File: config.mk
export PLATFORM = ihp-sg13g2
export DESIGN_NAME = mem_access_unit
export DESIGN_NICKNAME = d
export VERILOG_FILES = /design/src/rtl/mem_access_unit.sv
export SDC_FILE = /design/constraint.sdc
export NUM_CORES = 1
export LEC_CHECK = 0
export BUFFER_PORTS_ARGS = -buffer_cell sg13g2_buf_2
export CORE_MARGIN = 24
export CORE_UTILIZATION = 57
export DETAILED_ROUTE_END_ITERATION = 7
export PLACE_DENSITY = 0.89
export SETUP_SLACK_MARGIN = 0.05
export SLEW_MARGIN = 20
export SYNTH_ARGS = -nofsm -noshare
export SYNTH_HDL_FRONTEND = slang
export SYNTH_SLANG_ARGS = --single-unit
File: constraint.sdc
create_clock -name clk -period 4.5 [get_ports clk]
set_input_delay 0.225 -clock clk [delete_from_list [all_inputs] [get_ports clk]]
set_output_delay 0.225 -clock clk [all_outputs]
set_load 0.05 [all_outputs]
File: src/rtl/mem_access_unit.sv
// mem_access_unit: MEM-stage load/store engine over a variable-latency req/ack port.
// Optional feature macro: MEM_MISALIGN_TRAP_EN (trap misaligned half/word accesses).
module mem_access_unit #(
    parameter int unsigned TIMEOUT_CYCLES = 255
) (
    input  logic        clk,
    input  logic        rst,
    input  logic [31:0] alu_res_in,
    input  logic [31:0] data2_in,
    input  logic [4:0]  rd_in,
    input  logic [2:0]  mem_ctrl_in,
    input  logic [1:0]  mem_size_in,
    input  logic        wb_ctrl_in,
    output logic        stall_out,
    output logic        dmem_req,
    output logic        dmem_we,
    output logic [31:0] dmem_addr,
    output logic [31:0] dmem_wdata,
    output logic [3:0]  dmem_wstrb,
    input  logic [31:0] dmem_rdata,
    input  logic        dmem_ack,
    output logic [31:0] wb_data_out,
    output logic [4:0]  rd_out,
    output logic        wb_ctrl_out,
    output logic [1:0]  mem_err_out
);

    typedef enum logic {
        S_IDLE,
        S_WAIT
    } state_e;

    localparam logic [15:0] CNT_LAST = 16'(TIMEOUT_CYCLES - 1);

    state_e      state_q, state_d;
    logic        req_q, req_d;
    logic        we_q, we_d;
    logic [31:0] addr_q, addr_d;
    logic [31:0] wdata_q, wdata_d;
    logic [3:0]  wstrb_q, wstrb_d;
    logic [1:0]  size_q, size_d;
    logic [1:0]  lane_q, lane_d;
    logic        uns_q, uns_d;
    logic [15:0] cnt_q, cnt_d;
    logic [31:0] wb_data_q, wb_data_d;
    logic [4:0]  rd_q, rd_d;
    logic        wb_ctrl_q, wb_ctrl_d;
    logic [1:0]  err_q, err_d;

    logic        is_rd, is_wr, is_ill, misal, issue, timeout;
    logic [1:0]  lane_n;
    logic [3:0]  strb_n;
    logic [31:0] wdata_n;
    logic [31:0] shifted, load_val;

    // Decode the incoming op and build the lane-placed store bundle.
    always_comb begin
        is_rd  = (mem_ctrl_in[1:0] == 2'b01);
        is_wr  = (mem_ctrl_in[1:0] == 2'b10);
        is_ill = (mem_ctrl_in[1:0] == 2'b11);
`ifdef MEM_MISALIGN_TRAP_EN
        misal  = ((mem_size_in == 2'b01) && alu_res_in[0]) ||
                 (mem_size_in[1] && (alu_res_in[1:0] != 2'b00));
`else
        misal  = 1'b0;
`endif
        issue  = (is_rd || is_wr) && !misal;
        lane_n  = 2'b00;
        strb_n  = 4'b1111;
        wdata_n = data2_in;
        unique case (mem_size_in)
            2'b00: begin
                lane_n  = alu_res_in[1:0];
                strb_n  = 4'b0001 << alu_res_in[1:0];
                wdata_n = {4{data2_in[7:0]}};
            end
            2'b01: begin
                lane_n  = {alu_res_in[1], 1'b0};
                strb_n  = 4'b0011 << {alu_res_in[1], 1'b0};
                wdata_n = {2{data2_in[15:0]}};
            end
            default: begin
                lane_n  = 2'b00;
                strb_n  = 4'b1111;
                wdata_n = data2_in;
            end
        endcase
    end

    // Extract and extend the load result from the returned word.
    always_comb begin
        shifted  = dmem_rdata >> {lane_q, 3'b000};
        load_val = dmem_rdata;
        unique case (size_q)
            2'b00:   load_val = uns_q ? {24'd0, shifted[7:0]}
                                      : {{24{shifted[7]}}, shifted[7:0]};
            2'b01:   load_val = uns_q ? {16'd0, shifted[15:0]}
                                      : {{16{shifted[15]}}, shifted[15:0]};
            default: load_val = dmem_rdata;
        endcase
    end

    // Freeze request: pending issue in IDLE, or WAIT until ack/timeout.
    always_comb begin
        timeout   = (state_q == S_WAIT) && (cnt_q == CNT_LAST);
        stall_out = (state_q == S_IDLE) ? issue : !(dmem_ack || timeout);
    end

    // Next-state and MEM/WB result selection.
    always_comb begin
        state_d   = state_q;
        req_d     = req_q;
        we_d      = we_q;
        addr_d    = addr_q;
        wdata_d   = wdata_q;
        wstrb_d   = wstrb_q;
        size_d    = size_q;
        lane_d    = lane_q;
        uns_d     = uns_q;
        cnt_d     = cnt_q;
        wb_data_d = wb_data_q;
        rd_d      = rd_q;
        wb_ctrl_d = 1'b0;
        err_d     = 2'b00;
        unique case (state_q)
            S_IDLE: begin
                wb_data_d = alu_res_in;
                rd_d      = rd_in;
                if (is_ill) begin
                    err_d = 2'b11;
                end else if (issue) begin
                    state_d = S_WAIT;
                    req_d   = 1'b1;
                    we_d    = is_wr;
                    addr_d  = {alu_res_in[31:2], 2'b00};
                    wdata_d = wdata_n;
                    wstrb_d = strb_n;
                    size_d  = mem_size_in;
                    lane_d  = lane_n;
                    uns_d   = mem_ctrl_in[2];
                    cnt_d   = 16'd0;
                end else if (is_rd || is_wr) begin
                    err_d = 2'b10;
                end else begin
                    wb_ctrl_d = wb_ctrl_in;
                end
            end
            S_WAIT: begin
                if (dmem_ack) begin
                    state_d   = S_IDLE;
                    req_d     = 1'b0;
                    we_d      = 1'b0;
                    wb_data_d = we_q ? alu_res_in : load_val;
                    rd_d      = rd_in;
                    wb_ctrl_d = wb_ctrl_in;
                end else if (timeout) begin
                    state_d   = S_IDLE;
                    req_d     = 1'b0;
                    we_d      = 1'b0;
                    wb_data_d = 32'd0;
                    rd_d      = rd_in;
                    err_d     = 2'b01;
                end else begin
                    cnt_d = cnt_q + 16'd1;
                end
            end
            default: state_d = S_IDLE;
        endcase
    end

    // State and output registers; reset abandons any outstanding access.
    always_ff @(posedge clk or posedge rst) begin
        if (rst) begin
            state_q   <= S_IDLE;
            req_q     <= 1'b0;
            we_q      <= 1'b0;
            addr_q    <= 32'd0;
            wdata_q   <= 32'd0;
            wstrb_q   <= 4'd0;
            size_q    <= 2'd0;
            lane_q    <= 2'd0;
            uns_q     <= 1'b0;
            cnt_q     <= 16'd0;
            wb_data_q <= 32'd0;
            rd_q      <= 5'd0;
            wb_ctrl_q <= 1'b0;
            err_q     <= 2'd0;
        end else begin
            state_q   <= state_d;
            req_q     <= req_d;
            we_q      <= we_d;
            addr_q    <= addr_d;
            wdata_q   <= wdata_d;
            wstrb_q   <= wstrb_d;
            size_q    <= size_d;
            lane_q    <= lane_d;
            uns_q     <= uns_d;
            cnt_q     <= cnt_d;
            wb_data_q <= wb_data_d;
            rd_q      <= rd_d;
            wb_ctrl_q <= wb_ctrl_d;
            err_q     <= err_d;
        end
    end

    assign dmem_req    = req_q;
    assign dmem_we     = we_q;
    assign dmem_addr   = addr_q;
    assign dmem_wdata  = wdata_q;
    assign dmem_wstrb  = wstrb_q;
    assign wb_data_out = wb_data_q;
    assign rd_out      = rd_q;
    assign wb_ctrl_out = wb_ctrl_q;
    assign mem_err_out = err_q;

endmodule

=== Yosys cells after proc, flatten, opt, wreduce, memory -nomap -nowiden ===
Cells that the tools add are included.

* $add $sub $neg: 1
* Equal/unequal tests: 11
* Shift operators: 3
* Multiplexer cells: 40
* Bitwise gates (word level): 2
* Reductions and logical operators: 9

{| class="wikitable"
|+ Operators with widths
! kind !! number
|-
| one-hot mux 32 bit (2 select lines) || 3
|-
| two-way mux 32 bit || 5
|-
| two-way mux 16 bit || 4
|-
| one-hot mux 16 bit (2 select lines) || 1
|-
| >> shifter 32 x 5 -> 16 bit || 1
|-
| adder 16 x 1 -> 16 bit, second input constant || 1
|-
| equality test 16 x 8 -> 1 bit, second input constant || 1
|-
| two-way mux 1 bit || 16
|-
| two-way mux 5 bit || 2
|-
| one-hot mux 5 bit (2 select lines) || 1
|-
| one-hot mux 1 bit (2 select lines) || 4
|-
| one-hot mux 2 bit (2 select lines) || 2
|-
| one-hot mux 4 bit (2 select lines) || 1
|-
| equality test 2 x 1 -> 1 bit, second input constant || 3
|-
| inequality test 2 bit, second input constant || 3
|-
| AND reduction 3 bit || 2
|-
| equality test 2 bit, second input constant || 2
|-
| logical NOT 2 bit || 2
|-
| AND reduction 4 bit || 1
|-
| left shift 1 x 2 -> 4 bit, first input constant || 1
|-
| left shift 2 x 2 -> 4 bit, first input constant || 1
|-
| inequality test 3 x 2 -> 1 bit, second input constant || 1
|-
| logical OR 1 bit || 2
|-
| two-way mux 2 bit || 1
|-
| 4 further kinds || 5
|}

* Flip-flop bits (word level): 130
* Input bits: 110
* Logic and storage cells: 80

=== Depth between registers and ports, before layout ===
Gate-level depths: netlist of the first run.

* Word-level depth: 6
* Mapped depth: 9
* Mapped depth without buffers: 5

=== Worst setup path after synthesis of the first run ===
OpenSTA, ideal clock, no wires.

* Path kind: reg2reg
* From: reg we_q (netlist: dmem_we)
* To: reg wb_data_q[10] (netlist: wb_data_out[10])
* Setup time: 0.123 ns
* Arrival time: 1.147 ns
* Path slack: 3.230 ns
* Stages on the path, launching flop included: 9
* Path buffers: 3
* Cell sequence: dfrbpq_1 > buf_2 > inv_1 > nand2b_1 > buf_1 > nand3b_1 > buf_2 > nand4_1 > mux2_1

* Longest elaborated chain between the ends: 3

{| class="wikitable"
|+ Ends and longest elaborated chain
! item !! line !! RTL
|-
| from (decl) || 37 || <nowiki>logic we_q, we_d;</nowiki>
|-
| from (signal assigned) || 191 || <nowiki>we_q <= we_d;</nowiki>
|-
| two-way mux 32 bit || 153 || <nowiki>wb_data_d = we_q ? alu_res_in : load_val;</nowiki>
|-
| two-way mux 32 bit || 149 || <nowiki>if (dmem_ack) begin</nowiki>
|-
| one-hot mux 32 bit (2 select lines) || 125 || <nowiki>unique case (state_q)</nowiki>
|-
| to (signal assigned) || 199 || <nowiki>wb_data_q <= wb_data_d;</nowiki>
|-
| to (decl) || 45 || <nowiki>logic [31:0] wb_data_q, wb_data_d;</nowiki>
|}

Every way passes these cells.
A chain may end at the register's enable or synchronous reset.

=== Worst setup path in the final report of the first run ===
* From: reg cnt_q[5]
* To: reg wb_data_q[13] (netlist: wb_data_out[13])

* Longest elaborated chain between the ends: 3

{| class="wikitable"
|+ Ends and longest elaborated chain
! item !! line !! RTL
|-
| from (decl) || 44 || <nowiki>logic [15:0] cnt_q, cnt_d;</nowiki>
|-
| from (signal assigned) || 198 || <nowiki>cnt_q <= cnt_d;</nowiki>
|-
| equality test 16 x 8 -> 1 bit || 105 || <nowiki>timeout = (state_q == S_WAIT) && (cnt_q == CNT_LAST);</nowiki>
|-
| logical AND 1 bit || 105 ||
|-
| inequality test 3 x 2 -> 1 bit (no line) || -- ||
|}

Every way passes these cells.

==> results of run 1 <==
-- per-stage QoR --
step	hold slack (ns)	utilization	cell area (um2)	power, W
floorplan	0.298	-	12100	0.00312
global placement	0.273	0.686	13900	0.00350
detailed placement	0.278	0.686	13900	0.00354
CTS	0.0316	0.762	15400	0.00502
global route	0.0172	0.762	15400	0.00519
finish	0.0541	0.762	15400	0.00502
-- power by group --
group,total (W),switching [W],internal [W]
Combinational,0.00137,0.000943,0.000426
Sequential,0.00218,0.000147,0.00203
Clock,0.00148,0.000424,0.00105
Total,0.00502,0.00151,0.00351
-- sequential cells by signal, summed over array words and instances, names as in the netlist, 2 cells and up --
name and count:
dmem_wdata 32, wb_data_out 32, dmem_addr 30, cnt_q 16
rd_out 5, dmem_wstrb 4, lane_q 2, mem_err_out 2
size_q 2
-- logic make-up (layout without fill, tap and decap cells) --
family	after synthesis	after routing	synth area share
buffers and inverters	73	361	0.0625
AOI/OAI and AO/OA	172	172	0.142
other	1	2	0.000602
DFF	130	130	0.529
muxes	64	64	0.0965
xor gates and xnor gates	2	2	0.00241
and+or+nand+nor	227	227	0.167
-- cell type report --
class	instances	area, um2	area share
Sequential cell	130	6370	0.413
Clock inverter	2	10.9	0.000705
Inverter	20	109	0.00705
Tie cell	2	14.5	0.000940
Clock buffer	49	1500	0.0974
Multi-Input combinational cell	465	4920	0.319
Timing Repair Buffer	290	2510	0.163
-- how the worst max path moves through the flow --
stage / startpoint / depth (start not counted) / endpoint
global route: cnt_q[5]$_DFFE_PP0P_ / 7 / wb_data_out[13]$_DFFE_PP0P_
CTS: cnt_q[5]$_DFFE_PP0P_ / 5 / stall_out
global placement: cnt_q[5]$_DFFE_PP0P_ / 7 / wb_data_out[11]$_DFFE_PP0P_
finish: cnt_q[5]$_DFFE_PP0P_ / 7 / wb_data_out[13]$_DFFE_PP0P_
floorplan: rst / 1 / cnt_q[0]$_DFFE_PP0P_
detailed placement: cnt_q[5]$_DFFE_PP0P_ / 7 / wb_data_out[13]$_DFFE_PP0P_
-- Yosys cell counts, types with 3 or more instances --
cell type        number
sg13g2_dfrbpq_1     130
sg13g2_nand2_1       85
sg13g2_o21ai_1       75
sg13g2_mux2_1        63
sg13g2_a21oi_1       47
sg13g2_buf_1         29
sg13g2_a22oi_1       27
sg13g2_nand3_1       27
sg13g2_nor2_1        23
sg13g2_nor2b_1       21
sg13g2_inv_1         20
sg13g2_a21o_1        12
sg13g2_and2_1        12
sg13g2_and3_1        12
sg13g2_nand4_1       12
sg13g2_nand2b_1      10
sg13g2_a221oi_1       9
sg13g2_buf_2          9
sg13g2_buf_8          8
sg13g2_nor3_1         7
sg13g2_buf_4          5
sg13g2_nor4_1         4
sg13g2_nand3b_1       3
sg13g2_nor4_2         3
-- cells in the final DEF (no fill, tap or decap), types with 2 or more instances in the layout --
cell type	count
sg13g2_nor4_2	3
sg13g2_buf_2	218
sg13g2_or3_1	2
sg13g2_mux2_1	63
sg13g2_buf_8	33
sg13g2_buf_1	71
sg13g2_inv_1	22
sg13g2_and3_1	12
sg13g2_dfrbpq_1	130
sg13g2_o21ai_1	75
sg13g2_xor2_1	2
sg13g2_nand4_1	12
sg13g2_and2_1	12
sg13g2_nand3_1	27
sg13g2_nand2b_1	10
sg13g2_nand3b_1	3
sg13g2_a221oi_1	9
sg13g2_a21oi_2	2
sg13g2_nor2b_1	21
sg13g2_a21oi_1	47
sg13g2_buf_16	16
sg13g2_a22oi_1	27
sg13g2_nand2_1	85
sg13g2_a21o_1	12
sg13g2_nor3_1	7
sg13g2_nor2_1	23
sg13g2_nor4_1	4
sg13g2_tielo	2
-- per-layer routing --
| layer | GRT usage | part of all wire |
|---|---|---|
| Metal2 | 0.264 | 0.48 |
| Metal3 | 0.180 | 0.46 |
| Metal4 | 0.00782 | 0.056 |
| Metal5 | 0 | 0.0019 |
-- critical path: stages, from the launching register on --
cell and delay (ns):
sg13g2_dfrbpq_1 0.25, sg13g2_nand4_1 0.30, sg13g2_nor4_2 0.28, sg13g2_a21o_1 0.25, sg13g2_buf_1 0.17, sg13g2_buf_1 0.18, sg13g2_buf_1 0.23, sg13g2_mux2_1 0.22
==> flow_summary.yaml, run 1 <==
timing:
  maxSlewViolCount: 0
  finalSetupViolations: 0
  clock-skew-final_ns: 0.00666
  postLayoutSetupSlackWorst_ns: 2.51
  relSlewSlack: 0.798
  timing.final.hold_violations: 0
  timing.final.crit_share: 0.443
  setup_repair_after_global_routing_missed_its_margin: "false"
  setup_tns_ns: 0
  drv_fanout: 1
  worstMarginPinSlew_ns: 0.507
  timing.fmax_mhz: 502
  period_minus_slack_ns: 1.99
layout:
  stdcell_count: 958
  final.fill_count: 795
  antenna-diode-count: 0
  areaGrowthSynthToFinish_pct: 28.1
  layout-drive-gt1-share: 0.290
  final_net_count: 1068
worst_setup_path:
  crit_required_ns: 4.74
  worst-endpoint-arrival_ns: 2.23
  critPathLaunchType: "flip-flop"
  worstSetupPathType: "flip-flop to flip-flop"
  timing.critical_path.fanout_max: 8
  crit-reg2reg-launch: "cnt_q[5]$_DFFE_PP0P_"
  worstReg2RegEnd: "wb_data_out[13]$_DFFE_PP0P_"
  critical_path_sink_type: "flip-flop"
  r2r_cells: 7
  r2r_setup_slack_ns: 2.51
routing:
  via_cell_ratio: 6.50
  final_antenna_net_count: 0
  wl_per_cell_um: 32.7
  drt_pass1_iterations: 5
  drt_drc: 0
  route.vias.total: 6225
  drtIter0Drc: 535
  postRouteWirelength_um: 31300
  wl_metal4_um: 1740
  metal3RoutedLength_um: 14500
  route.layer.metal2.wl_um: 15000
floorplanning:
  taps: 0
  start_util: 0.594
  chipHeight_um: 193
  design.portCount: 221
  floorplan.core_area_um2: 20300
  die_area_um2: 37400
  die_width_um: 193
  rows: 37
cts:
  postCtsResizedCells: 0
  h-tree-depth: 5
  cts_buffers: 49
  clock_transition_at_the_registers_of_the_reported_paths_ns: 0.02
  max-clock-path-buffers: 3
  worstSkewPairLatency_ns: 0.36
  cts.hold.buffers_added: 1
  cts_root_buf: "sg13g2_buf_8"
  cts.sink_count: 130
  cts_tree: "built"
  postCtsSetupBuffers: 0
synthesis:
  synthTopCellsByArea: "sg13g2_dfrbpq_1 53%, sg13g2_mux2_1 9.5%, sg13g2_o21ai_1 5.6%"
  mappedNetlistArea_um2: 12100
  synth_area_leader_cell: "sg13g2_dfrbpq_1"
  netlist.area_leader.share: 0.529
  ys_seq_area_frac: 0.529
  postSynthCellCount: 669
  postSynthAreaPerCell_um2: 18.0
  ys_ff_latch: 130
  netlist_cell_types: 36
  count_of_synthesis_stage_warnings_from_yosys: 1
  synth-main-ff-cell: "sg13g2_dfrbpq_1"
power_and_ir_drop:
  total_leakage_power_nw: 443
  power_density_nw_per_um2: 325
  max-vdd-ir-drop_mv: 4.16
global_route:
  number_of_global_route_vias_before_repair: 6236
  largest_net_degree_at_the_start_of_global_routing: 17
  globalRouteTotalUtil: 0.110
  grt_first_pass_wirelength_um: 46100
  total_congestion_overflow_after_global_routing: 0
  grt_antenna_before_repair: 0
outcome:
  failed_checks: "fanout limit"
  run_status: "complete, but fails checks"
place:
  detailed_place_hpwl_um: 24800
  buffer_ports.inserted: 218
  place_ws_ns: 2.60
  gp_congestion: 0.602
  dpl.cell_count: 906
hold_path:
  worst_hold_startpoint: "rd_in[0]"
  hold_path_end: "rd_out[0]$_DFFE_PP0P_"
  hold_depth: 2
  hold_class: "input port to flip-flop"
job:
  drv_cap: 0
Note: power is estimated with default switching activity, not from simulation.
==> run 2: changes to the inputs <==
- CORE_UTILIZATION: 57 -> 48
- PLACE_DENSITY: 0.89 -> 0.8
- clock period: 4.5 -> 1.65 ns (I/O delays scaled with it)
==> run 2 against run 1 <==
Compared with the run above:
- the flow still finishes with violations (fanout limit)
- hold slack got worse by 0.029 ns
- critical path depth down 1
- cell count up 14%
- clock skew rose by 0.011 ns
- wire length increased by 23%
- register-to-register slack worse by 2.3 ns
- largest cell class unchanged
==> flow_summary.yaml, run 2 (synthesis results as in run 1) <==
worst_setup_path:
  timing.critical_path.slowest_cell_delay_ns: 0.21
  worstSetupPathType: "flip-flop to output pin"
  cp_slowest_cell: "sg13g2_dfrbpq_1"
  critPathLaunchType: "flip-flop"
  timing.critical_path.fanout_max: 5
  worst-endpoint-arrival_ns: 1.43
  path_common_cell: "sg13g2_buf_1"
  critical_path_sink_type: "output pin"
  timing.critical_path.cells: "nand4_1 -> nor4_2 -> buf_1 -> a21oi_2 -> buf_1 -> buf_4"
  crit_required_ns: 1.57
layout:
  most-common-layout-cells: "224 x sg13g2_buf_2, 128 x sg13g2_dfrbpq_1, 99 x sg13g2_dlygate4sd3_1"
  post_layout_inst_area_um2: 17400
  antenna-diode-count: 0
  stdcell_count: 1091
  final_util: 0.709
  areaGrowthSynthToFinish_pct: 44.5
  final_common_cell: "sg13g2_buf_2"
  final.fill_count: 994
  final_net_count: 1201
  final-seq-area_um2: 6370
  layout-drive-gt1-share: 0.273
  multiInputGateArea_um2: 4940
place:
  gp_congestion: 0.610
  detailed_place_hpwl_um: 25800
  place_ws_ns: 0.117
  buffer_ports.inserted: 218
  dpl.cell_count: 929
  dpl_cell_area_um2: 14200
floorplanning:
  rows: 41
  start_util: 0.491
  taps: 0
  chipHeight_um: 206
  design.portCount: 221
  floorplan.core_area_um2: 24500
  die_width_um: 206
  die_area_um2: 42600
outcome:
  failed_checks: "fanout limit"
  run_status: "complete, but fails checks"
cts:
  cts_buffers: 49
  max-clock-path-buffers: 3
  clock_transition_at_the_registers_of_the_reported_paths_ns: 0.02
  cts_tree: "built"
  cts_root_buf: "sg13g2_buf_8"
  worstSkewPairLatency_ns: 0.38
  h-tree-depth: 5
  cts.sink_count: 130
routing:
  via_cell_ratio: 6.57
  drt_pass1_iterations: 4
  wl_per_cell_um: 35.2
  postRouteWirelength_um: 38400
  drtIter0Drc: 526
  final_antenna_net_count: 0
  drt_drc: 0
  route.vias.total: 7172
global_route:
  grt_first_pass_wirelength_um: 55100
  largest_net_degree_at_the_start_of_global_routing: 17
  total_congestion_overflow_after_global_routing: 0
  grt_antenna_before_repair: 0
  globalRouteTotalUtil: 0.118
  number_of_global_route_vias_before_repair: 7021
timing:
  setup_repair_after_global_routing_missed_its_margin: "false"
  timing.fmax_mhz: 663
  postLayoutSetupSlackWorst_ns: 0.141
  clock-skew-final_ns: 0.0178
  setup_tns_ns: 0
  period_minus_slack_ns: 1.51
  maxSlewViolCount: 0
  finalSetupViolations: 0
  timing.final.crit_share: 0.914
  timing.final.hold_violations: 0
  drv_fanout: 1
  relSlewSlack: 0.820
  worstMarginPinSlew_ns: 0.451
job:
  drv_cap: 0
power_and_ir_drop:
  total_leakage_power_nw: 626
  max-vdd-ir-drop_mv: 8.08
  power_density_nw_per_um2: 807
hold_path:
  hold_class: "input port to flip-flop"
==> run 2: cell types whose count changed in the layout (fill, tap and decap cells not counted), sizes merged <==
cell         previous run  this run
dlygate4sd3             1        99
buf                   338       373
==> run 2: worst paths after layout <==
kind	cells past startpoint	endpoint	slack (ns)	start
max in group asynchronous	5	lane_q[0]$_DFFE_PP0P_	1.02	rst
hold / removal	3	mem_err_out[0]$_DFF_PP0_	0.03	dmem_ack
setup / recovery	6	stall_out	0.14	cnt_q[6]$_DFFE_PP0P_
setup reg to reg	7	cnt_q[12]$_DFFE_PP0P_	0.16	cnt_q[1]$_DFFE_PP0P_
hold reg to reg	2	dmem_wdata[11]$_DFFE_PP0P_	0.28	dmem_wdata[11]$_DFFE_PP0P_
min in group asynchronous	3	cnt_q[11]$_DFFE_PP0P_	0.14	rst
==> run 2: layout make-up <==
class,count,area share
clock buffers,49,0.0864
repair buffers,423,0.256
multi-input cells,465,0.284
tie cells,2,0.000834
inverters,20,0.00636
clock inverters,2,0.000625
flip-flops and latches,130,0.366
==> run 2: timing repair <==
item / in CTS / in global routing
pin swaps: 2 / 5
resized for setup: 0 / 8
setup buffers: 7 / 6
setup endpoints to repair: 1 / 40
hold buffers: 98 / 1
endpoints found under the hold margin: 104 / 1
==> run 2: critical path, delay by kind of cell, from the launching register on <==
family / cells / cell delay, ns
AO/OA/AOI/OAI: 1 / 0.07
buffers and inverters: 3 / 0.40
flip-flops: 1 / 0.21
AND/OR/NAND/NOR: 2 / 0.39
==> run 2: metal layers <==
metal   vias to the layer above  track usage  routed length [um]
Metal1                     3313            -                   -
Metal2                     3386        0.309               20000
Metal3                      473        0.166               15100
Metal4                        0       0.0155                3370
Metal5                        -            0                   0
==> run 2: where the power goes <==
group | switching, W | internal, W
clock | 0.00120 | 0.00287
sequential | 0.000421 | 0.00554
combinational | 0.00269 | 0.00134
total | 0.00430 | 0.00975
==> run 2: through the flow <==
step	total power [W]	hold WS, ns
after floorplan	0.00848	0.162
after global placement	0.00964	0.250
after detailed placement	0.00972	0.245
after CTS	0.0139	0.00131
after global routing	0.0145	0.0193
final	0.0141	0.0252
==> run 3: changes to the inputs <==
- CTS_CLUSTER_DIAMETER: unset -> 50
- REMOVE_ABC_BUFFERS: unset -> 1
==> run 3 against run 2 <==
Compared with the run above:
- the run still ends with fanout limit unresolved
- die area unchanged
- global-route usage down 0.51 points
- largest cell class unchanged
- critical endpoint is now wb_data_out[21]$_DFFE_PP0P_
- sequential power hardly changed
- wire length fell by 5.5%
- maximum frequency up 1.0%
- critical path type is now flip-flop to flip-flop
- cell area decreased by 0.25%
- clock power about the same
- first-iteration DRC count is 4.6% higher
- total power shrank 0.41%
==> flow_summary.yaml, run 3 (synthesis results as in run 1) <==
outcome:
  run_status: "complete, but fails checks"
  failed_checks: "fanout limit"
worst_setup_path:
  critical_path_sink_type: "flip-flop"
  worstSetupPathType: "flip-flop to flip-flop"
  critPathLaunchType: "flip-flop"
  crit_required_ns: 1.90
  timing.critical_path.slowest_cell_delay_ns: 0.41
  family_with_the_most_delay_on_the_worst_path: "buffers and inverters"
  path_common_cell: "sg13g2_buf_1"
  r2r_setup_slack_ns: 0.16
  critPathBufInv: 3
  timing.critical_path.fanout_max: 6
  cp_slowest_cell: "sg13g2_dlygate4sd3_1"
  timing.critical_path.cells: "buf_1 -> nand2_2 -> nor3_2 -> buf_1 -> a22oi_1 -> dlygate4sd3_1 -> nand3_1"
  worst-endpoint-arrival_ns: 1.74
floorplanning:
  taps: 0
  die_area_um2: 42600
  design.portCount: 221
  floorplan.core_area_um2: 24500
  chipHeight_um: 206
  rows: 41
  die_width_um: 206
  start_util: 0.491
layout:
  post_layout_inst_area_um2: 17400
  final_common_cell: "sg13g2_buf_2"
  areaGrowthSynthToFinish_pct: 44.1
  final_util: 0.707
  final_net_count: 1197
  antenna-diode-count: 0
  layout-drive-gt1-share: 0.274
  most-common-layout-cells: "228 x sg13g2_buf_2, 130 x sg13g2_dfrbpq_1, 101 x sg13g2_dlygate4sd3_1"
global_route:
  global_route.usage.metal4: 0.00877
  largest_net_degree_at_the_start_of_global_routing: 17
  number_of_global_route_vias_before_repair: 6772
  grt_first_pass_wirelength_um: 53000
  grt_antenna_before_repair: 0
  total_congestion_overflow_after_global_routing: 0
  globalRouteTotalUtil: 0.113
  gr-usage-metal3: 0.166
  use_metal2: 0.292
  most_utilized_layer_in_the_global_route_result: "Metal2"
cts:
  max-clock-path-buffers: 3
  cts_root_buf: "sg13g2_buf_8"
  clock_transition_at_the_registers_of_the_reported_paths_ns: 0.02
  worstSkewPairLatency_ns: 0.37
  cts.sink_count: 130
  h-tree-depth: 5
  cts_buffers: 49
  cts_tree: "built"
routing:
  drtIter0Drc: 550
  postRouteWirelength_um: 36300
  wl_per_cell_um: 33.4
  final_antenna_net_count: 0
  drt_pass1_iterations: 4
  via_cell_ratio: 6.32
  route.vias.total: 6870
  drt_drc: 0
timing:
  relSlewSlack: 0.864
  timing.final.hold_violations: 0
  worstMarginPinSlew_ns: 0.341
  drv_fanout: 1
  clock-skew-final_ns: 0.00865
  setup_repair_after_global_routing_missed_its_margin: "false"
  period_minus_slack_ns: 1.49
  finalSetupViolations: 0
  timing.final.crit_share: 0.905
  maxSlewViolCount: 0
  timing.fmax_mhz: 670
job:
  drv_cap: 0
hold_path:
  hold_class: "input port to flip-flop"
place:
  dpl_cell_area_um2: 14100
  buffer_ports.inserted: 218
  gp_congestion: 0.609
  detailed_place_hpwl_um: 25300
power_and_ir_drop:
  total_leakage_power_nw: 627
  max-vdd-ir-drop_mv: 21.3
  power_density_nw_per_um2: 806
  power.total_w: 0.0140
[run 3: changes by cell type in the layout (fill, tap and decap cells not counted), moves of 2 or more]
cell,previous run,this run
sg13g2_buf_1,92,83
sg13g2_buf_2,224,228
sg13g2_buf_8,36,34
sg13g2_dfrbpq_1,128,130
sg13g2_dfrbpq_2,2,0
sg13g2_dlygate4sd3_1,99,101
[run 3: per-stage QoR]
step / hold slack (ns) / TNS [ns] / cells / setup slack [ns]
6_report: 0.0219 / 0 / 1087 / 0.156
5_1_grt: 0.0324 / 0 / 1087 / 0.0746
4_1_cts: 0.00933 / 0 / 1082 / 0.0764
3_5_place_dp: 0.244 / 0 / 929 / 0.281
3_3_place_gp: 0.229 / 0 / 929 / 0.330
2_1_floorplan: 0.162 / -114.94 / 617 / -0.863
[run 3: layout make-up]
cell class | count | area (um2)
Timing Repair Buffer | 419 | 4430
Clock inverter | 2 | 10.9
Clock buffer | 49 | 1500
Inverter | 20 | 111
Tie cell | 2 | 14.5
Sequential cell | 130 | 6370
Fill cell | 1009 | 7180
Multi-Input combinational cell | 465 | 4930
[run 3: path summary, 6_finish.rpt]
kind | startpoint | depth (start not counted) | end
min in group asynchronous | rst | 3 | dmem_wdata[3]$_DFFE_PP0P_
worst max-delay path | state_q$_DFF_PP0_ | 7 | wb_data_out[21]$_DFFE_PP0P_
worst max register to register | state_q$_DFF_PP0_ | 7 | wb_data_out[21]$_DFFE_PP0P_
worst min register to register | dmem_wstrb[2]$_DFFE_PP0P_ | 2 | dmem_wstrb[2]$_DFFE_PP0P_
worst min-delay path | dmem_ack | 3 | mem_err_out[0]$_DFF_PP0_
max in group asynchronous | rst | 4 | dmem_addr[4]$_DFFE_PP0P_
[run 3: where the power goes]
group | internal, W | switching (W)
Combinational | 0.00134 | 0.00266
Sequential | 0.00554 | 0.000400
Clock | 0.00287 | 0.00119
[run 3: per-layer routing]
layer | share of wire | wire, um
Metal2 | 0.51 | 18500
Metal3 | 0.42 | 15300
Metal4 | 0.069 | 2510
Metal5 | 0 | 0
[run 3: what timing repair did]
item | in CTS | in global routing
endpoints found under the hold margin | 102 | 0
resized for setup | 2 | 5
setup endpoints to repair | 1 | 2
hold buffers | 101 | 0
setup buffers | 1 | 5
pin swaps | 1 | 3
[run 3: worst reg2reg max path, stage by stage, from the launching register on]
cell and delay [ns]:
sg13g2_dfrbpq_1 0.22, sg13g2_buf_1 0.15, sg13g2_nand2_2 0.12, sg13g2_nor3_2 0.15
sg13g2_buf_1 0.18, sg13g2_a22oi_1 0.09, sg13g2_dlygate4sd3_1 0.41, sg13g2_nand3_1 0.05
